===== src/rtl/legv8_imm_pkg.sv =====
// Shared types and opcode match constants for the LEGv8 immediate stage.
// Optional feature macro: LEGV8_IMM_BRANCH_SCALE_EN (see legv8_imm_decode).
package legv8_imm_pkg;

    typedef enum logic [2:0] {
        FMT_NONE = 3'd0,
        FMT_B    = 3'd1,
        FMT_CB   = 3'd2,
        FMT_D    = 3'd3,
        FMT_I    = 3'd4,
        FMT_IW   = 3'd5,
        FMT_RSH  = 3'd6
    } fmt_e;

    typedef enum logic [1:0] {
        ST_EMPTY = 2'd0,
        ST_ONE   = 2'd1,
        ST_TWO   = 2'd2
    } state_e;

    localparam logic [5:0]  OP_B     = 6'b000101;
    localparam logic [5:0]  OP_BL    = 6'b100101;
    localparam logic [7:0]  OP_CBZ   = 8'b10110100;
    localparam logic [7:0]  OP_CBNZ  = 8'b10110101;
    localparam logic [7:0]  OP_BCOND = 8'b01010100;
    localparam logic [10:0] OP_LDUR  = 11'b11111000010;
    localparam logic [10:0] OP_STUR  = 11'b11111000000;
    localparam logic [6:0]  OP_ADDI  = 7'b1000100;
    localparam logic [8:0]  OP_MOVZ  = 9'b110100101;
    localparam logic [8:0]  OP_MOVK  = 9'b111100101;
    localparam logic [10:0] OP_LSL   = 11'b11010011011;
    localparam logic [10:0] OP_LSR   = 11'b11010011010;

endpackage


===== src/rtl/legv8_imm_decode.sv =====
// Combinational LEGv8 format classifier and immediate extender.
// LEGV8_IMM_BRANCH_SCALE_EN turns B/CB word offsets into byte offsets.
module legv8_imm_decode
    import legv8_imm_pkg::*;
#(
    parameter int XLEN = 64
) (
    input  logic [31:0]     instr,
    output logic [XLEN-1:0] imm,
    output logic [2:0]      fmt
);

    logic is_b, is_cb, is_d, is_i, is_iw, is_rsh;

    assign is_b   = (instr[31:26] == OP_B)
                 || (instr[31:26] == OP_BL);
    assign is_cb  = (instr[31:24] == OP_CBZ)
                 || (instr[31:24] == OP_CBNZ)
                 || (instr[31:24] == OP_BCOND);
    assign is_d   = (instr[31:21] == OP_LDUR)
                 || (instr[31:21] == OP_STUR);
    assign is_i   = instr[31]
                 && (instr[28:22] == OP_ADDI);
    assign is_iw  = (instr[31:23] == OP_MOVZ)
                 || (instr[31:23] == OP_MOVK);
    assign is_rsh = (instr[31:21] == OP_LSL)
                 || (instr[31:21] == OP_LSR);

    logic [XLEN-1:0] b_imm, cb_imm, d_imm;
    logic [XLEN-1:0] i_imm, iw_imm, rsh_imm;
    logic [63:0]     iw_wide;

`ifdef LEGV8_IMM_BRANCH_SCALE_EN
    assign b_imm  = {{(XLEN-28){instr[25]}},
                     instr[25:0], 2'b00};
    assign cb_imm = {{(XLEN-21){instr[23]}},
                     instr[23:5], 2'b00};
`else
    assign b_imm  = {{(XLEN-26){instr[25]}},
                     instr[25:0]};
    assign cb_imm = {{(XLEN-19){instr[23]}},
                     instr[23:5]};
`endif

    assign d_imm   = {{(XLEN-9){instr[20]}},
                      instr[20:12]};
    assign i_imm   = {{(XLEN-12){1'b0}},
                      instr[21:10]};
    assign rsh_imm = {{(XLEN-6){1'b0}},
                      instr[15:10]};

    // Shift in 64 bits, then keep the low XLEN bits.
    assign iw_wide = {48'd0, instr[20:5]}
                  << {instr[22:21], 4'd0};
    assign iw_imm  = iw_wide[XLEN-1:0];

    always_comb begin
        imm = '0;
        fmt = FMT_NONE;
        unique case (1'b1)
            is_b: begin
                imm = b_imm;
                fmt = FMT_B;
            end
            is_cb: begin
                imm = cb_imm;
                fmt = FMT_CB;
            end
            is_d: begin
                imm = d_imm;
                fmt = FMT_D;
            end
            is_i: begin
                imm = i_imm;
                fmt = FMT_I;
            end
            is_iw: begin
                imm = iw_imm;
                fmt = FMT_IW;
            end
            is_rsh: begin
                imm = rsh_imm;
                fmt = FMT_RSH;
            end
            default: begin
                imm = '0;
                fmt = FMT_NONE;
            end
        endcase
    end

endmodule


===== src/rtl/legv8_imm_stage.sv =====
// Registered immediate-generation stage with a two-entry skid buffer.
// Optional feature macro: LEGV8_IMM_BRANCH_SCALE_EN (in legv8_imm_decode).
module legv8_imm_stage
    import legv8_imm_pkg::*;
#(
    parameter int XLEN  = 64,
    parameter int TAG_W = 64
) (
    input  logic             clk,
    input  logic             reset,
    input  logic             flush,
    input  logic             in_valid,
    output logic             in_ready,
    input  logic [31:0]      in_instr,
    input  logic [TAG_W-1:0] in_tag,
    output logic             out_valid,
    input  logic             out_ready,
    output logic [XLEN-1:0]  out_imm,
    output logic [2:0]       out_fmt,
    output logic [TAG_W-1:0] out_tag
);

    logic [XLEN-1:0]  dec_imm;
    logic [2:0]       dec_fmt;

    legv8_imm_decode #(
        .XLEN (XLEN)
    ) u_decode (
        .instr (in_instr),
        .imm   (dec_imm),
        .fmt   (dec_fmt)
    );

    state_e state, state_nxt;

    logic accept, drain;
    logic load_main, load_skid, skid_to_main;

    assign accept = in_valid && (state != ST_TWO);
    assign drain  = out_ready && (state != ST_EMPTY);

    always_ff @(posedge clk) begin
        if (reset) begin
            state <= ST_EMPTY;
        end else begin
            state <= state_nxt;
        end
    end

    always_comb begin
        state_nxt = state;
        if (flush) begin
            state_nxt = ST_EMPTY;
        end else begin
            unique case (state)
                ST_EMPTY: begin
                    if (accept) state_nxt = ST_ONE;
                end
                ST_ONE: begin
                    if (accept && !drain)
                        state_nxt = ST_TWO;
                    else if (!accept && drain)
                        state_nxt = ST_EMPTY;
                end
                ST_TWO: begin
                    if (drain) state_nxt = ST_ONE;
                end
                default: state_nxt = ST_EMPTY;
            endcase
        end
    end

    always_comb begin
        load_main    = 1'b0;
        load_skid    = 1'b0;
        skid_to_main = 1'b0;
        if (!flush) begin
            unique case (state)
                ST_EMPTY: load_main = accept;
                ST_ONE: begin
                    load_main = accept && drain;
                    load_skid = accept && !drain;
                end
                ST_TWO: skid_to_main = drain;
                default: ;
            endcase
        end
    end

    assign in_ready  = (state != ST_TWO);
    assign out_valid = (state != ST_EMPTY);

    logic [XLEN-1:0]  main_imm, skid_imm;
    logic [2:0]       main_fmt, skid_fmt;
    logic [TAG_W-1:0] main_tag, skid_tag;

    // Payload only moves on a load; otherwise it holds.
    always_ff @(posedge clk) begin
        if (reset) begin
            main_imm <= '0;
            main_fmt <= FMT_NONE;
            main_tag <= '0;
            skid_imm <= '0;
            skid_fmt <= FMT_NONE;
            skid_tag <= '0;
        end else begin
            if (load_main) begin
                main_imm <= dec_imm;
                main_fmt <= dec_fmt;
                main_tag <= in_tag;
            end else if (skid_to_main) begin
                main_imm <= skid_imm;
                main_fmt <= skid_fmt;
                main_tag <= skid_tag;
            end
            if (load_skid) begin
                skid_imm <= dec_imm;
                skid_fmt <= dec_fmt;
                skid_tag <= in_tag;
            end
        end
    end

    assign out_imm = main_imm;
    assign out_fmt = main_fmt;
    assign out_tag = main_tag;

endmodule

===== config.mk =====
export PLATFORM = ihp-sg13g2
export DESIGN_NAME = legv8_imm_stage
export DESIGN_NICKNAME = d
export VERILOG_FILES = /design/src/rtl/legv8_imm_pkg.sv /design/src/rtl/legv8_imm_decode.sv /design/src/rtl/legv8_imm_stage.sv
export SDC_FILE = /design/constraint.sdc
export NUM_CORES = 1
export LEC_CHECK = 0
export ABC_CLOCK_PERIOD_IN_PS = 3600
export BUFFER_PORTS_ARGS = -buffer_cell sg13g2_buf_2
export CAP_MARGIN = 20
export CORE_ASPECT_RATIO = 0.75
export CORE_MARGIN = 25
export CORE_UTILIZATION = 61
export DETAILED_ROUTE_END_ITERATION = 7
export PLACE_DENSITY = 0.9
export SYNTH_ARGS = -nofsm -noshare
export SYNTH_HDL_FRONTEND = slang
export SYNTH_SLANG_ARGS = --single-unit

===== constraint.sdc =====
create_clock -name clk -period 3.6 [get_ports clk]
set_input_delay 0.72 -clock clk [delete_from_list [all_inputs] [get_ports clk]]
set_output_delay 0.72 -clock clk [all_outputs]
set_load 0.01 [all_outputs]

==> flow_metrics.py, run 1 <==
metrics = {
    "run_status": {
        "outcome": "complete, no violations",
    },
    "routing": {
        "routed_wirelength_um": 57400,
        "drt_iter0_drc": 995,
        "avgViaCountPerCell": 6.32,
        "firstDrtPassIters": 5,
        "ant_nets": 0,
        "drcViolationCount": 0,
        "wl_per_cell_um": 29.6,
        "route.vias.total": 12257,
    },
    "critical_path": {
        "crit_slowest_cell": "nor4_2",
        "cp.arrival_ns": 2.43,
        "crit_top_cell": "buf_1",
        "required_ns": 3.74,
        "crit_path_start_kind": "input port",
        "crit_chain": "buf_2 -> nand3b_1 -> nor4_2 -> buf_1 -> and2_1 -> buf_1 -> nand2_1 -> a221oi_1",
        "r2r_slack_ns": 1.45,
        "path_max_fanout": 8,
        "endpoint_kind": "flop",
        "critPathMaxStageDelay_ns": 0.31,
        "critical_path_class": "in2reg",
    },
    "clocking": {
        "path_clk_slew_ns": 0.03,
        "root_buffer": "buf_8",
        "cts.sinks": 264,
        "postCtsSetupBuffers": 0,
        "htree_levels": 3,
        "cts_tree": "done",
        "post_cts_resized": 0,
        "clock_latency_ns": 0.31,
        "cts_buffer_depth": 3,
        "hold_buffers": 0,
        "cts_inserted_buffers": 42,
    },
    "global_routing": {
        "grt_pass1_wl_um": 86300,
        "grt_pass1_vias": 12095,
        "grt_max_degree": 9,
        "grtUsageTotal": 0.120,
        "antenna_found_initial": 0,
        "grt_overflow_total": 0,
    },
    "floorplan": {
        "io_pins": 234,
        "taps": 0,
        "core_area_sq_um": 37400,
        "initial_core_util": 0.622,
        "die_x_um": 276,
        "dieArea_sq_um": 60400,
        "num_rows": 44,
        "die_h_um": 219,
    },
    "timing": {
        "clock_skew_ns": 0.0107,
        "tightestPinTransition_ns": 0.791,
        "drv_slew": 0,
        "drv_fanout": 0,
        "post-route-min-period_ns": 2.29,
        "rsz0062_at_grt": "false",
        "hold_ws_ns": 0.296,
        "slew_headroom": 0.685,
        "setup_tns_ns": 0,
        "worst_slack_ns": 1.31,
        "hold_viol": 0,
        "clock.fmax_ghz": 0.437,
        "finalSetupViolations": 0,
        "fin_crit_sh": 0.636,
    },
    "min_path": {
        "hp-class": "reg2reg",
    },
    "placement": {
        "io_buffers": 233,
        "place_hpwl_um": 45400,
        "place_congestion": 0.567,
        "dp_slack_ns": 1.01,
        "place_inst": 1889,
    },
    "logic_synthesis": {
        "yosys_warnings": 1,
        "synth_area_per_cell_sq_um": 17.0,
        "synth_cell_type_count": 30,
        "netlist_area_sq_um": 23300,
        "seq_area_frac_synth": 0.555,
        "ys.flop_type": "dfrbpq_1",
        "ys_ff_latch": 264,
        "synthesis.instances": 1373,
    },
    "finish": {
        "area_growth_pct": 25.4,
        "diodes": 0,
        "fin_cells": 1938,
        "nets": 2034,
        "fill_cells": 1531,
        "layout-drive-gt1-share": 0.158,
    },
    "power": {
        "p_leak_uw": 0.698,
        "power_density_nw_per_um2": 246,
        "worst_ir_drop_vdd_uv": 3410,
    },
    "run": {
        "maxCapViolCount": 0,
    },
}
[cell type report]
| cell class | count | area, sq um | share of cell area |
|---|---|---|---|
| Sequential cell | 264 | 12900 | 0.443 |
| Timing Repair Buffer | 408 | 3390 | 0.116 |
| Tie cell | 264 | 1920 | 0.0656 |
| Clock buffer | 49 | 2030 | 0.0694 |
| Inverter | 61 | 332 | 0.0114 |
| Multi-Input combinational cell | 892 | 8620 | 0.295 |
[per-stage QoR]
step           cell area (sq um)  power, uW  utilization
2_1_floorplan              25200       4360            -
3_3_place_gp               27200       4530        0.726
3_5_place_dp               27200       4540        0.726
4_1_cts                    29200       7200        0.780
5_1_grt                    29200       7350        0.780
6_report                   29200       7190        0.780
[power by group]
group | internal, uW | switching [uW] | total [uW]
sequential | 4090 | 35.5 | 4130
combinational | 140 | 252 | 392
clock | 1790 | 883 | 2670
[cells by family (layout without fill, tap and decap cells)]
kind of cell    Yosys count  count (layout)  share of synthesized area
buf+inv                 216             518                     0.0747
other cells               1             264                   0.000312
compound gates          467             467                      0.216
flops                   264             264                      0.555
simple gates            417             417                      0.148
mux                       8               8                    0.00623
[cell usage in the layout, fill, tap and decap left out, types with 3 or more instances in the layout]
master	netlist	layout
and3_1	5	5
and2_1	17	17
inv_1	61	61
dfrbpq_1	264	264
buf_1	122	173
buf_16	2	40
nor3_1	19	19
nand3b_1	6	6
nand2_2	20	20
or2_1	4	4
and4_1	6	6
a21oi_1	180	180
nand2b_1	26	26
o21ai_1	86	86
nor2b_1	14	14
nand2_1	263	263
a221oi_1	116	116
nand3_1	15	15
nor4_2	3	3
tiehi	1	264
nor4_1	4	4
buf_8	7	9
nor2_1	11	11
a22oi_1	84	84
buf_2	15	235
mux2_1	8	8
[layer usage]
layer,track usage,wire [um],up-vias
Metal5,0,174,-
Metal1,-,-,5935
Metal3,0.188,24600,624
Metal2,0.303,29200,5681
Metal4,0.00385,3540,17
[worst paths after layout]
check	depth (start not counted)	startpoint	endpoint
hold / removal	2	out_tag[59]	out_tag[59]
setup / recovery	8	in_instr[24]	out_imm[29]
hold reg to reg	2	out_tag[59]	out_tag[59]
setup reg to reg	10	state[1]	out_imm[41]
[cell usage after synthesis, types with 5 or more instances]
master | count | area share
dfrbpq_1 | 264 | 0.56
nand2_1 | 263 | 0.082
a21oi_1 | 180 | 0.070
buf_1 | 122 | 0.038
a221oi_1 | 116 | 0.072
o21ai_1 | 86 | 0.033
a22oi_1 | 84 | 0.039
inv_1 | 61 | 0.014
nand2b_1 | 26 | 0.010
nand2_2 | 20 | 0.0093
nor3_1 | 19 | 0.0074
and2_1 | 17 | 0.0066
buf_2 | 15 | 0.0058
nand3_1 | 15 | 0.0058
nor2b_1 | 14 | 0.0055
nor2_1 | 11 | 0.0034
buf_4 | 9 | 0.0056
mux2_1 | 8 | 0.0062
buf_8 | 7 | 0.0071
and4_1 | 6 | 0.0037
nand3b_1 | 6 | 0.0033
and3_1 | 5 | 0.0027
[flip-flops by register name, summed over array words and instances (netlist names)]
register and count:
out_fmt 3, skid_imm 64, skid_tag 64, out_imm 64, out_tag 64, state 2
skid_fmt 3
[worst max-delay path, delay by kind of cell]
family          cells  cell delay, ns
simple gates        4            0.99
buf+inv             3            0.53
compound gates      1            0.20
Power figures use the tool's default switching activity.
==> inputs of run 2 (changes only) <==
--- a/config.mk
+++ b/config.mk
@@ -5,14 +5,15 @@
 export SDC_FILE = /design/constraint.sdc
 export NUM_CORES = 1
 export LEC_CHECK = 0
-export ABC_CLOCK_PERIOD_IN_PS = 3600
+export ABC_AREA = 1
+export ABC_CLOCK_PERIOD_IN_PS = 1980
 export BUFFER_PORTS_ARGS = -buffer_cell sg13g2_buf_2
 export CAP_MARGIN = 20
 export CORE_ASPECT_RATIO = 0.75
 export CORE_MARGIN = 25
-export CORE_UTILIZATION = 61
+export CORE_UTILIZATION = 52
 export DETAILED_ROUTE_END_ITERATION = 7
-export PLACE_DENSITY = 0.9
+export PLACE_DENSITY = 0.81
 export SYNTH_ARGS = -nofsm -noshare
 export SYNTH_HDL_FRONTEND = slang
 export SYNTH_SLANG_ARGS = --single-unit
==> constraint.sdc (replaced) <==
create_clock -name clk -period 1.98 [get_ports clk]
set_input_delay 0.396 -clock clk [delete_from_list [all_inputs] [get_ports clk]]
set_output_delay 0.396 -clock clk [all_outputs]
set_load 0.01 [all_outputs]
==> run 2 against run 1 <==
Clock-buffer cell count unchanged. Via count up 1.6%. Critical path depth up 1. Total power up 83%. Final area up 5.9%. Critical endpoint is now out_imm[39]. Sequential power up 82%. Die area up 20%. Setup slack worse by 0.83 ns. Utilization down 12 points. Non-clock buffer count up 30. Synthesized cell count up 14%. Sequential cell count unchanged.
==> flow_metrics.py, run 2 <==
metrics = {
    "finish": {
        "nets": 2283,
        "layout-drive-gt1-share": 0.190,
        "final_cell_mix": "dfrbpq_1, tiehi, buf_2",
        "diodes": 0,
        "area_growth_pct": 24.3,
        "fill_cells": 2297,
    },
    "global_routing": {
        "grt_pass1_wl_um": 90300,
        "antenna_found_initial": 0,
        "grt_pass1_vias": 12642,
        "grt_max_degree": 9,
        "grt_overflow_total": 0,
        "grtUsageTotal": 0.106,
    },
    "timing": {
        "slew_headroom": 0.873,
        "clock_skew_ns": 0.00881,
        "rsz0062_at_grt": "false",
        "drv_slew": 0,
        "setup_tns_ns": 0,
        "drv_fanout": 0,
        "hold_ws_ns": 0.244,
        "finalSetupViolations": 0,
        "post-route-min-period_ns": 1.50,
        "hold_viol": 0,
        "clock.fmax_ghz": 0.667,
        "fin_crit_sh": 0.758,
        "tightestPinTransition_ns": 0.319,
    },
    "critical_path": {
        "r2r_slack_ns": 0.48,
        "reg2reg_depth": 9,
        "critPathMaxStageDelay_ns": 0.20,
        "timing.rr.start": "state[1]",
        "required_ns": 2.15,
        "crit_slowest_cell": "buf_1",
        "crit_chain": "inv_1 -> nor2_1 -> and2_1 -> buf_8 -> buf_1 -> buf_1 -> a21oi_1 -> a21oi_1 -> nor2b_1",
        "cp.arrival_ns": 1.67,
        "path_max_fanout": 8,
        "crit_path_start_kind": "flop",
        "endpoint_kind": "flop",
        "r2r_end": "out_imm[39]",
        "critical_path_class": "reg2reg",
    },
    "logic_synthesis": {
        "ys_ff_latch": 264,
        "synth_area_per_cell_sq_um": 15.9,
        "yosys-top-cells-count": "dfrbpq_1, a21oi_1, o21ai_1",
        "ys.flop_type": "dfrbpq_1",
        "seq_area_frac_synth": 0.520,
        "synthesis.instances": 1566,
        "netlist_area_sq_um": 24900,
        "yosys_warnings": 1,
        "yosysMostFrequentCell": "dfrbpq_1",
        "synth_top_cell_by_area": "dfrbpq_1",
        "synth_cell_type_count": 28,
        "synth_top_area_share": 0.520,
        "yosys-top-cells-area": "dfrbpq_1, a21oi_1, o21ai_1, nand2_1, nor2_1",
    },
    "run_status": {
        "outcome": "complete, no violations",
    },
    "min_path": {
        "hp-class": "in2reg",
        "whs_endpoint": "state[0]",
        "whs_path_depth": 2,
        "hp-start": "flush",
    },
    "clocking": {
        "root_buffer": "buf_8",
        "postCtsSetupBuffers": 0,
        "post_cts_resized": 0,
        "cts_buffer_depth": 3,
        "cts.sinks": 264,
        "clock_latency_ns": 0.31,
        "htree_levels": 3,
        "hold_buffers": 0,
        "path_clk_slew_ns": 0.03,
        "cts_inserted_buffers": 42,
        "cts_tree": "done",
    },
    "floorplan": {
        "die_h_um": 239,
        "num_rows": 49,
        "taps": 0,
        "dieArea_sq_um": 72400,
        "die_x_um": 303,
        "core_area_sq_um": 46700,
        "initial_core_util": 0.533,
        "io_pins": 234,
    },
    "power": {
        "p_leak_uw": 1.16,
        "power_density_nw_per_um2": 426,
        "worst_ir_drop_vdd_uv": 16200,
    },
    "routing": {
        "ant_nets": 0,
        "firstDrtPassIters": 5,
        "routed_wirelength_um": 60200,
        "route.vias.total": 12450,
        "wl_per_cell_um": 27.5,
        "avgViaCountPerCell": 5.69,
        "drcViolationCount": 0,
        "drt_iter0_drc": 900,
    },
    "placement": {
        "place_hpwl_um": 48500,
        "io_buffers": 233,
        "place_congestion": 0.557,
    },
    "run": {
        "maxCapViolCount": 0,
    },
}
run 2: cell count changes in the layout (fill, tap and decap cells not counted), sizes merged, moves of 14 or more:
cell,previous run,this run
a21oi,180,243
nor2,11,167
a22oi,84,67
inv,61,113
nor2b,14,90
o21ai,86,184
nand2,283,173
and2,17,3
buf,457,487
a221oi,116,0
nand2b,26,4
nor3,19,103
run 2: cell families (layout without fill, tap and decap cells):
| kind of cell | Yosys count | after routing | synth area share |
|---|---|---|---|
| buf+inv | 242 | 600 | 0.0907 |
| flops | 264 | 264 | 0.520 |
| mux | 8 | 8 | 0.00583 |
| simple gates | 556 | 556 | 0.198 |
| compound gates | 495 | 495 | 0.186 |
| other cells | 1 | 264 | 0.000292 |
run 2: power breakdown:
part | switching, uW | internal (uW)
logic | 502 | 299
clock network | 1620 | 3260
registers | 59.5 | 7440
total | 2180 | 11000
run 2: worst max-delay path: cells and delay by family, from the launching register on:
kind | cells | cell delay [ns]
and+or+nand+nor | 3 | 0.41
DFF | 1 | 0.19
buffers and inverters | 4 | 0.57
AOI/OAI and AO/OA | 2 | 0.19
run 2: worst max path at each step:
stage,end,from
after floorplan,skid_imm[48],in_instr[21]
after global routing,out_imm[27],state[1]
final,out_imm[39],state[1]
after CTS,out_imm[30],state[1]
after global placement,out_imm[47],in_instr[26]
after detailed placement,out_imm[42],in_instr[26]
run 2: area by class of cell:
type / count / area, sq um / area share
sequential: 264 / 12900 / 0.418
multi-input combinational: 1059 / 9680 / 0.313
timing repair buffer: 438 / 3720 / 0.120
clock buffer: 49 / 2030 / 0.0655
tie: 264 / 1920 / 0.0619
inverter: 113 / 653 / 0.0211
run 2: layer usage:
layer	vias up	routed length, um	track usage
Metal1	6427	-	-
Metal2	5657	31200	0.258
Metal3	358	26700	0.172
Metal4	8	2190	0.00170
Metal5	-	104	0
run 2: stage by stage:
stage               setup slack (ns)  std cells  total power [uW]   util  cell area, sq um
finish                         0.480       2187             13200  0.663             30900
global route                   0.306       2187             13500  0.663             30900
global placement               0.292       2138              8320  0.619             28900
detailed placement             0.227       2138              8340  0.619             28900
floorplan                      0.616       1829              7990      -             26800
CTS                            0.489       2187             13200  0.663             30900
==> inputs of run 3 (changes only) <==
--- a/config.mk
+++ b/config.mk
@@ -5,15 +5,15 @@
 export SDC_FILE = /design/constraint.sdc
 export NUM_CORES = 1
 export LEC_CHECK = 0
-export ABC_AREA = 1
-export ABC_CLOCK_PERIOD_IN_PS = 1980
+export ABC_AREA = 0
+export ABC_CLOCK_PERIOD_IN_PS = 1200
 export BUFFER_PORTS_ARGS = -buffer_cell sg13g2_buf_2
 export CAP_MARGIN = 20
 export CORE_ASPECT_RATIO = 0.75
 export CORE_MARGIN = 25
-export CORE_UTILIZATION = 52
+export CORE_UTILIZATION = 51
 export DETAILED_ROUTE_END_ITERATION = 7
-export PLACE_DENSITY = 0.81
+export PLACE_DENSITY = 0.8
 export SYNTH_ARGS = -nofsm -noshare
 export SYNTH_HDL_FRONTEND = slang
 export SYNTH_SLANG_ARGS = --single-unit
==> constraint.sdc (replaced) <==
create_clock -name clk -period 1.2 [get_ports clk]
set_input_delay 0.24 -clock clk [delete_from_list [all_inputs] [get_ports clk]]
set_output_delay 0.24 -clock clk [all_outputs]
set_load 0.01 [all_outputs]
==> run 3 against run 2 <==
Via count grew 3.7%. Total power is 67% higher. Final area is 9.2% higher. Critical endpoint is now out_imm[62]. Clock-buffer cell count stayed put. Critical path type unchanged. Critical path depth decreased by 1. Sequential cell count unchanged. Clock skew is 0.0020 ns higher. The run now ends with setup timing unresolved. Sequential share of layout area down 3.5 points.
==> flow_metrics.py, run 3 (synthesized netlist as in run 1, its figures left out) <==
metrics = {
    "run_status": {
        "outcome": "finished, violations left",
        "violations": "setup timing",
    },
    "timing": {
        "setup_tns_ns": -0.837,
        "post-route-min-period_ns": 1.25,
        "finalSetupViolations": 72,
        "worst_slack_ns": -0.0480,
        "tightestPinTransition_ns": 0.257,
        "clock.fmax_ghz": 0.801,
        "slew_headroom": 0.897,
        "fin_crit_sh": 1.04,
        "rsz0062_at_grt": "true",
        "clock_skew_ns": 0.0108,
        "hold_ws_ns": 0.118,
        "drv_slew": 0,
        "drv_fanout": 0,
        "hold_viol": 0,
    },
    "routing": {
        "ant_nets": 0,
        "wl_per_cell_um": 29.8,
        "route.vias.total": 12909,
        "drt_iter0_drc": 991,
        "firstDrtPassIters": 5,
        "routed_wirelength_um": 63300,
        "avgViaCountPerCell": 6.07,
        "drcViolationCount": 0,
    },
    "clocking": {
        "cts.sinks": 264,
        "htree_levels": 3,
        "cts_tree": "done",
        "root_buffer": "buf_8",
        "cts_buffer_depth": 3,
        "cts_inserted_buffers": 42,
        "path_clk_slew_ns": 0.03,
        "clock_latency_ns": 0.31,
    },
    "placement": {
        "place_congestion": 0.559,
        "place_inst": 2052,
        "place_hpwl_um": 48600,
        "dp_slack_ns": -0.337,
        "io_buffers": 233,
    },
    "critical_path": {
        "required_ns": 1.35,
        "critPathMaxStageDelay_ns": 0.20,
        "endpoint_kind": "flop",
        "crit_slowest_cell": "dfrbpq_2",
        "r2r_slack_ns": -0.05,
        "critical_path_class": "reg2reg",
        "cp-startpoint": "state[1]",
        "path_max_fanout": 8,
        "reg2reg_depth": 8,
        "cp-endpoint": "out_imm[62]",
        "cp.arrival_ns": 1.40,
        "timing.rr.start": "state[1]",
        "crit_chain": "nor2b_2 -> inv_2 -> nor3_2 -> buf_8 -> buf_8 -> buf_8 -> o21ai_1 -> a221oi_1",
        "crit_path_start_kind": "flop",
        "r2r_end": "out_imm[62]",
        "crit_top_cell": "buf_8",
    },
    "finish": {
        "layout-drive-gt1-share": 0.298,
        "seq_area_sq_um": 12900,
        "area_growth_pct": 44.9,
        "final_util": 0.756,
        "fin_cells": 2127,
        "fill_cells": 1879,
        "final_cell_mix": "buf_2, tiehi, dfrbpq_1",
        "nets": 2223,
        "multi_input_area_sq_um": 9240,
        "final_common_cell": "buf_2",
        "diodes": 0,
    },
    "global_routing": {
        "grt_max_degree": 9,
        "grt_util_metal4": 0.00248,
        "global_route.usage.metal3": 0.176,
        "grt_pass1_vias": 12889,
        "grt.metal2_usage": 0.282,
        "antenna_found_initial": 0,
        "grt-busiest-layer": "Metal2",
        "grt_overflow_total": 0,
        "grtUsageTotal": 0.112,
        "grt_pass1_wl_um": 92600,
    },
    "power": {
        "power_density_nw_per_um2": 652,
        "worst_ir_drop_vdd_uv": 30800,
        "p_leak_uw": 0.970,
    },
    "floorplan": {
        "io_pins": 234,
        "die_h_um": 235,
        "num_rows": 48,
        "die_x_um": 297,
        "initial_core_util": 0.522,
        "core_area_sq_um": 44700,
        "dieArea_sq_um": 69800,
        "taps": 0,
    },
    "run": {
        "maxCapViolCount": 0,
    },
    "min_path": {
        "hp-class": "in2reg",
    },
}
run 3: cell types whose count changed in the layout (fill, tap and decap cells not counted), moves of 69 or more:
cell and delta:
nand2_2 +71, buf_8 +69, nor2_1 -105, nor2b_1 -81, a221oi_1 +116, a21oi_1 -120
o21ai_1 -98
run 3: per-layer routing:
layer / routed length [um] / up-vias
Metal3: 26900 / 534
Metal4: 3010 / 29
Metal1: - / 6343
Metal5: 323 / -
Metal2: 33100 / 6003
run 3: report_power, final:
group | switching, uW | total [uW] | internal (uW)
Clock | 2690 | 8060 | 5370
Sequential | 115 | 12400 | 12300
Combinational | 872 | 1540 | 668
Total | 3680 | 22000 | 18300
run 3: through the flow:
step                power [uW]  cell area, sq um
floorplan                13100             25300
global placement         13800             29600
detailed placement       13800             29600
CTS                      21900             32400
global route             22500             33800
finish                   22000             33800
run 3: worst max-delay path, delay by kind of cell, from the launching register on:
family                 cells  cell delay, ns
AO/OA/AOI/OAI              2            0.24
flip-flops                 1            0.20
buffers and inverters      4            0.39
AND/OR/NAND/NOR            2            0.27
run 3: worst min path at each step:
stage | cells past startpoint | slack (ns) | to | start
3_3_place_gp | 2 | 0.28 | out_tag[26] | out_tag[26]
4_1_cts | 3 | 0.09 | skid_tag[36] | in_tag[36]
3_5_place_dp | 2 | 0.29 | out_tag[23] | out_tag[23]
5_1_grt | 3 | 0.08 | skid_tag[60] | in_tag[60]
2_1_floorplan | 2 | 0.28 | skid_tag[0] | skid_tag[0]
6_report | 3 | 0.12 | skid_tag[39] | in_tag[39]
run 3: area by class of cell:
type,instances,area share
Inverter,61,0.00989
Tie cell,264,0.0568
Clock buffer,49,0.0600
Timing Repair Buffer,597,0.217
Sequential cell,264,0.383
Multi-Input combinational cell,892,0.274
run 3: timing repair:
item,4_1_cts,5_1_grt
gates resized for setup,86,187
pin swaps,29,70
setup buffers,11,18
endpoints found under the setup margin,198,241
hold buffers,0,0
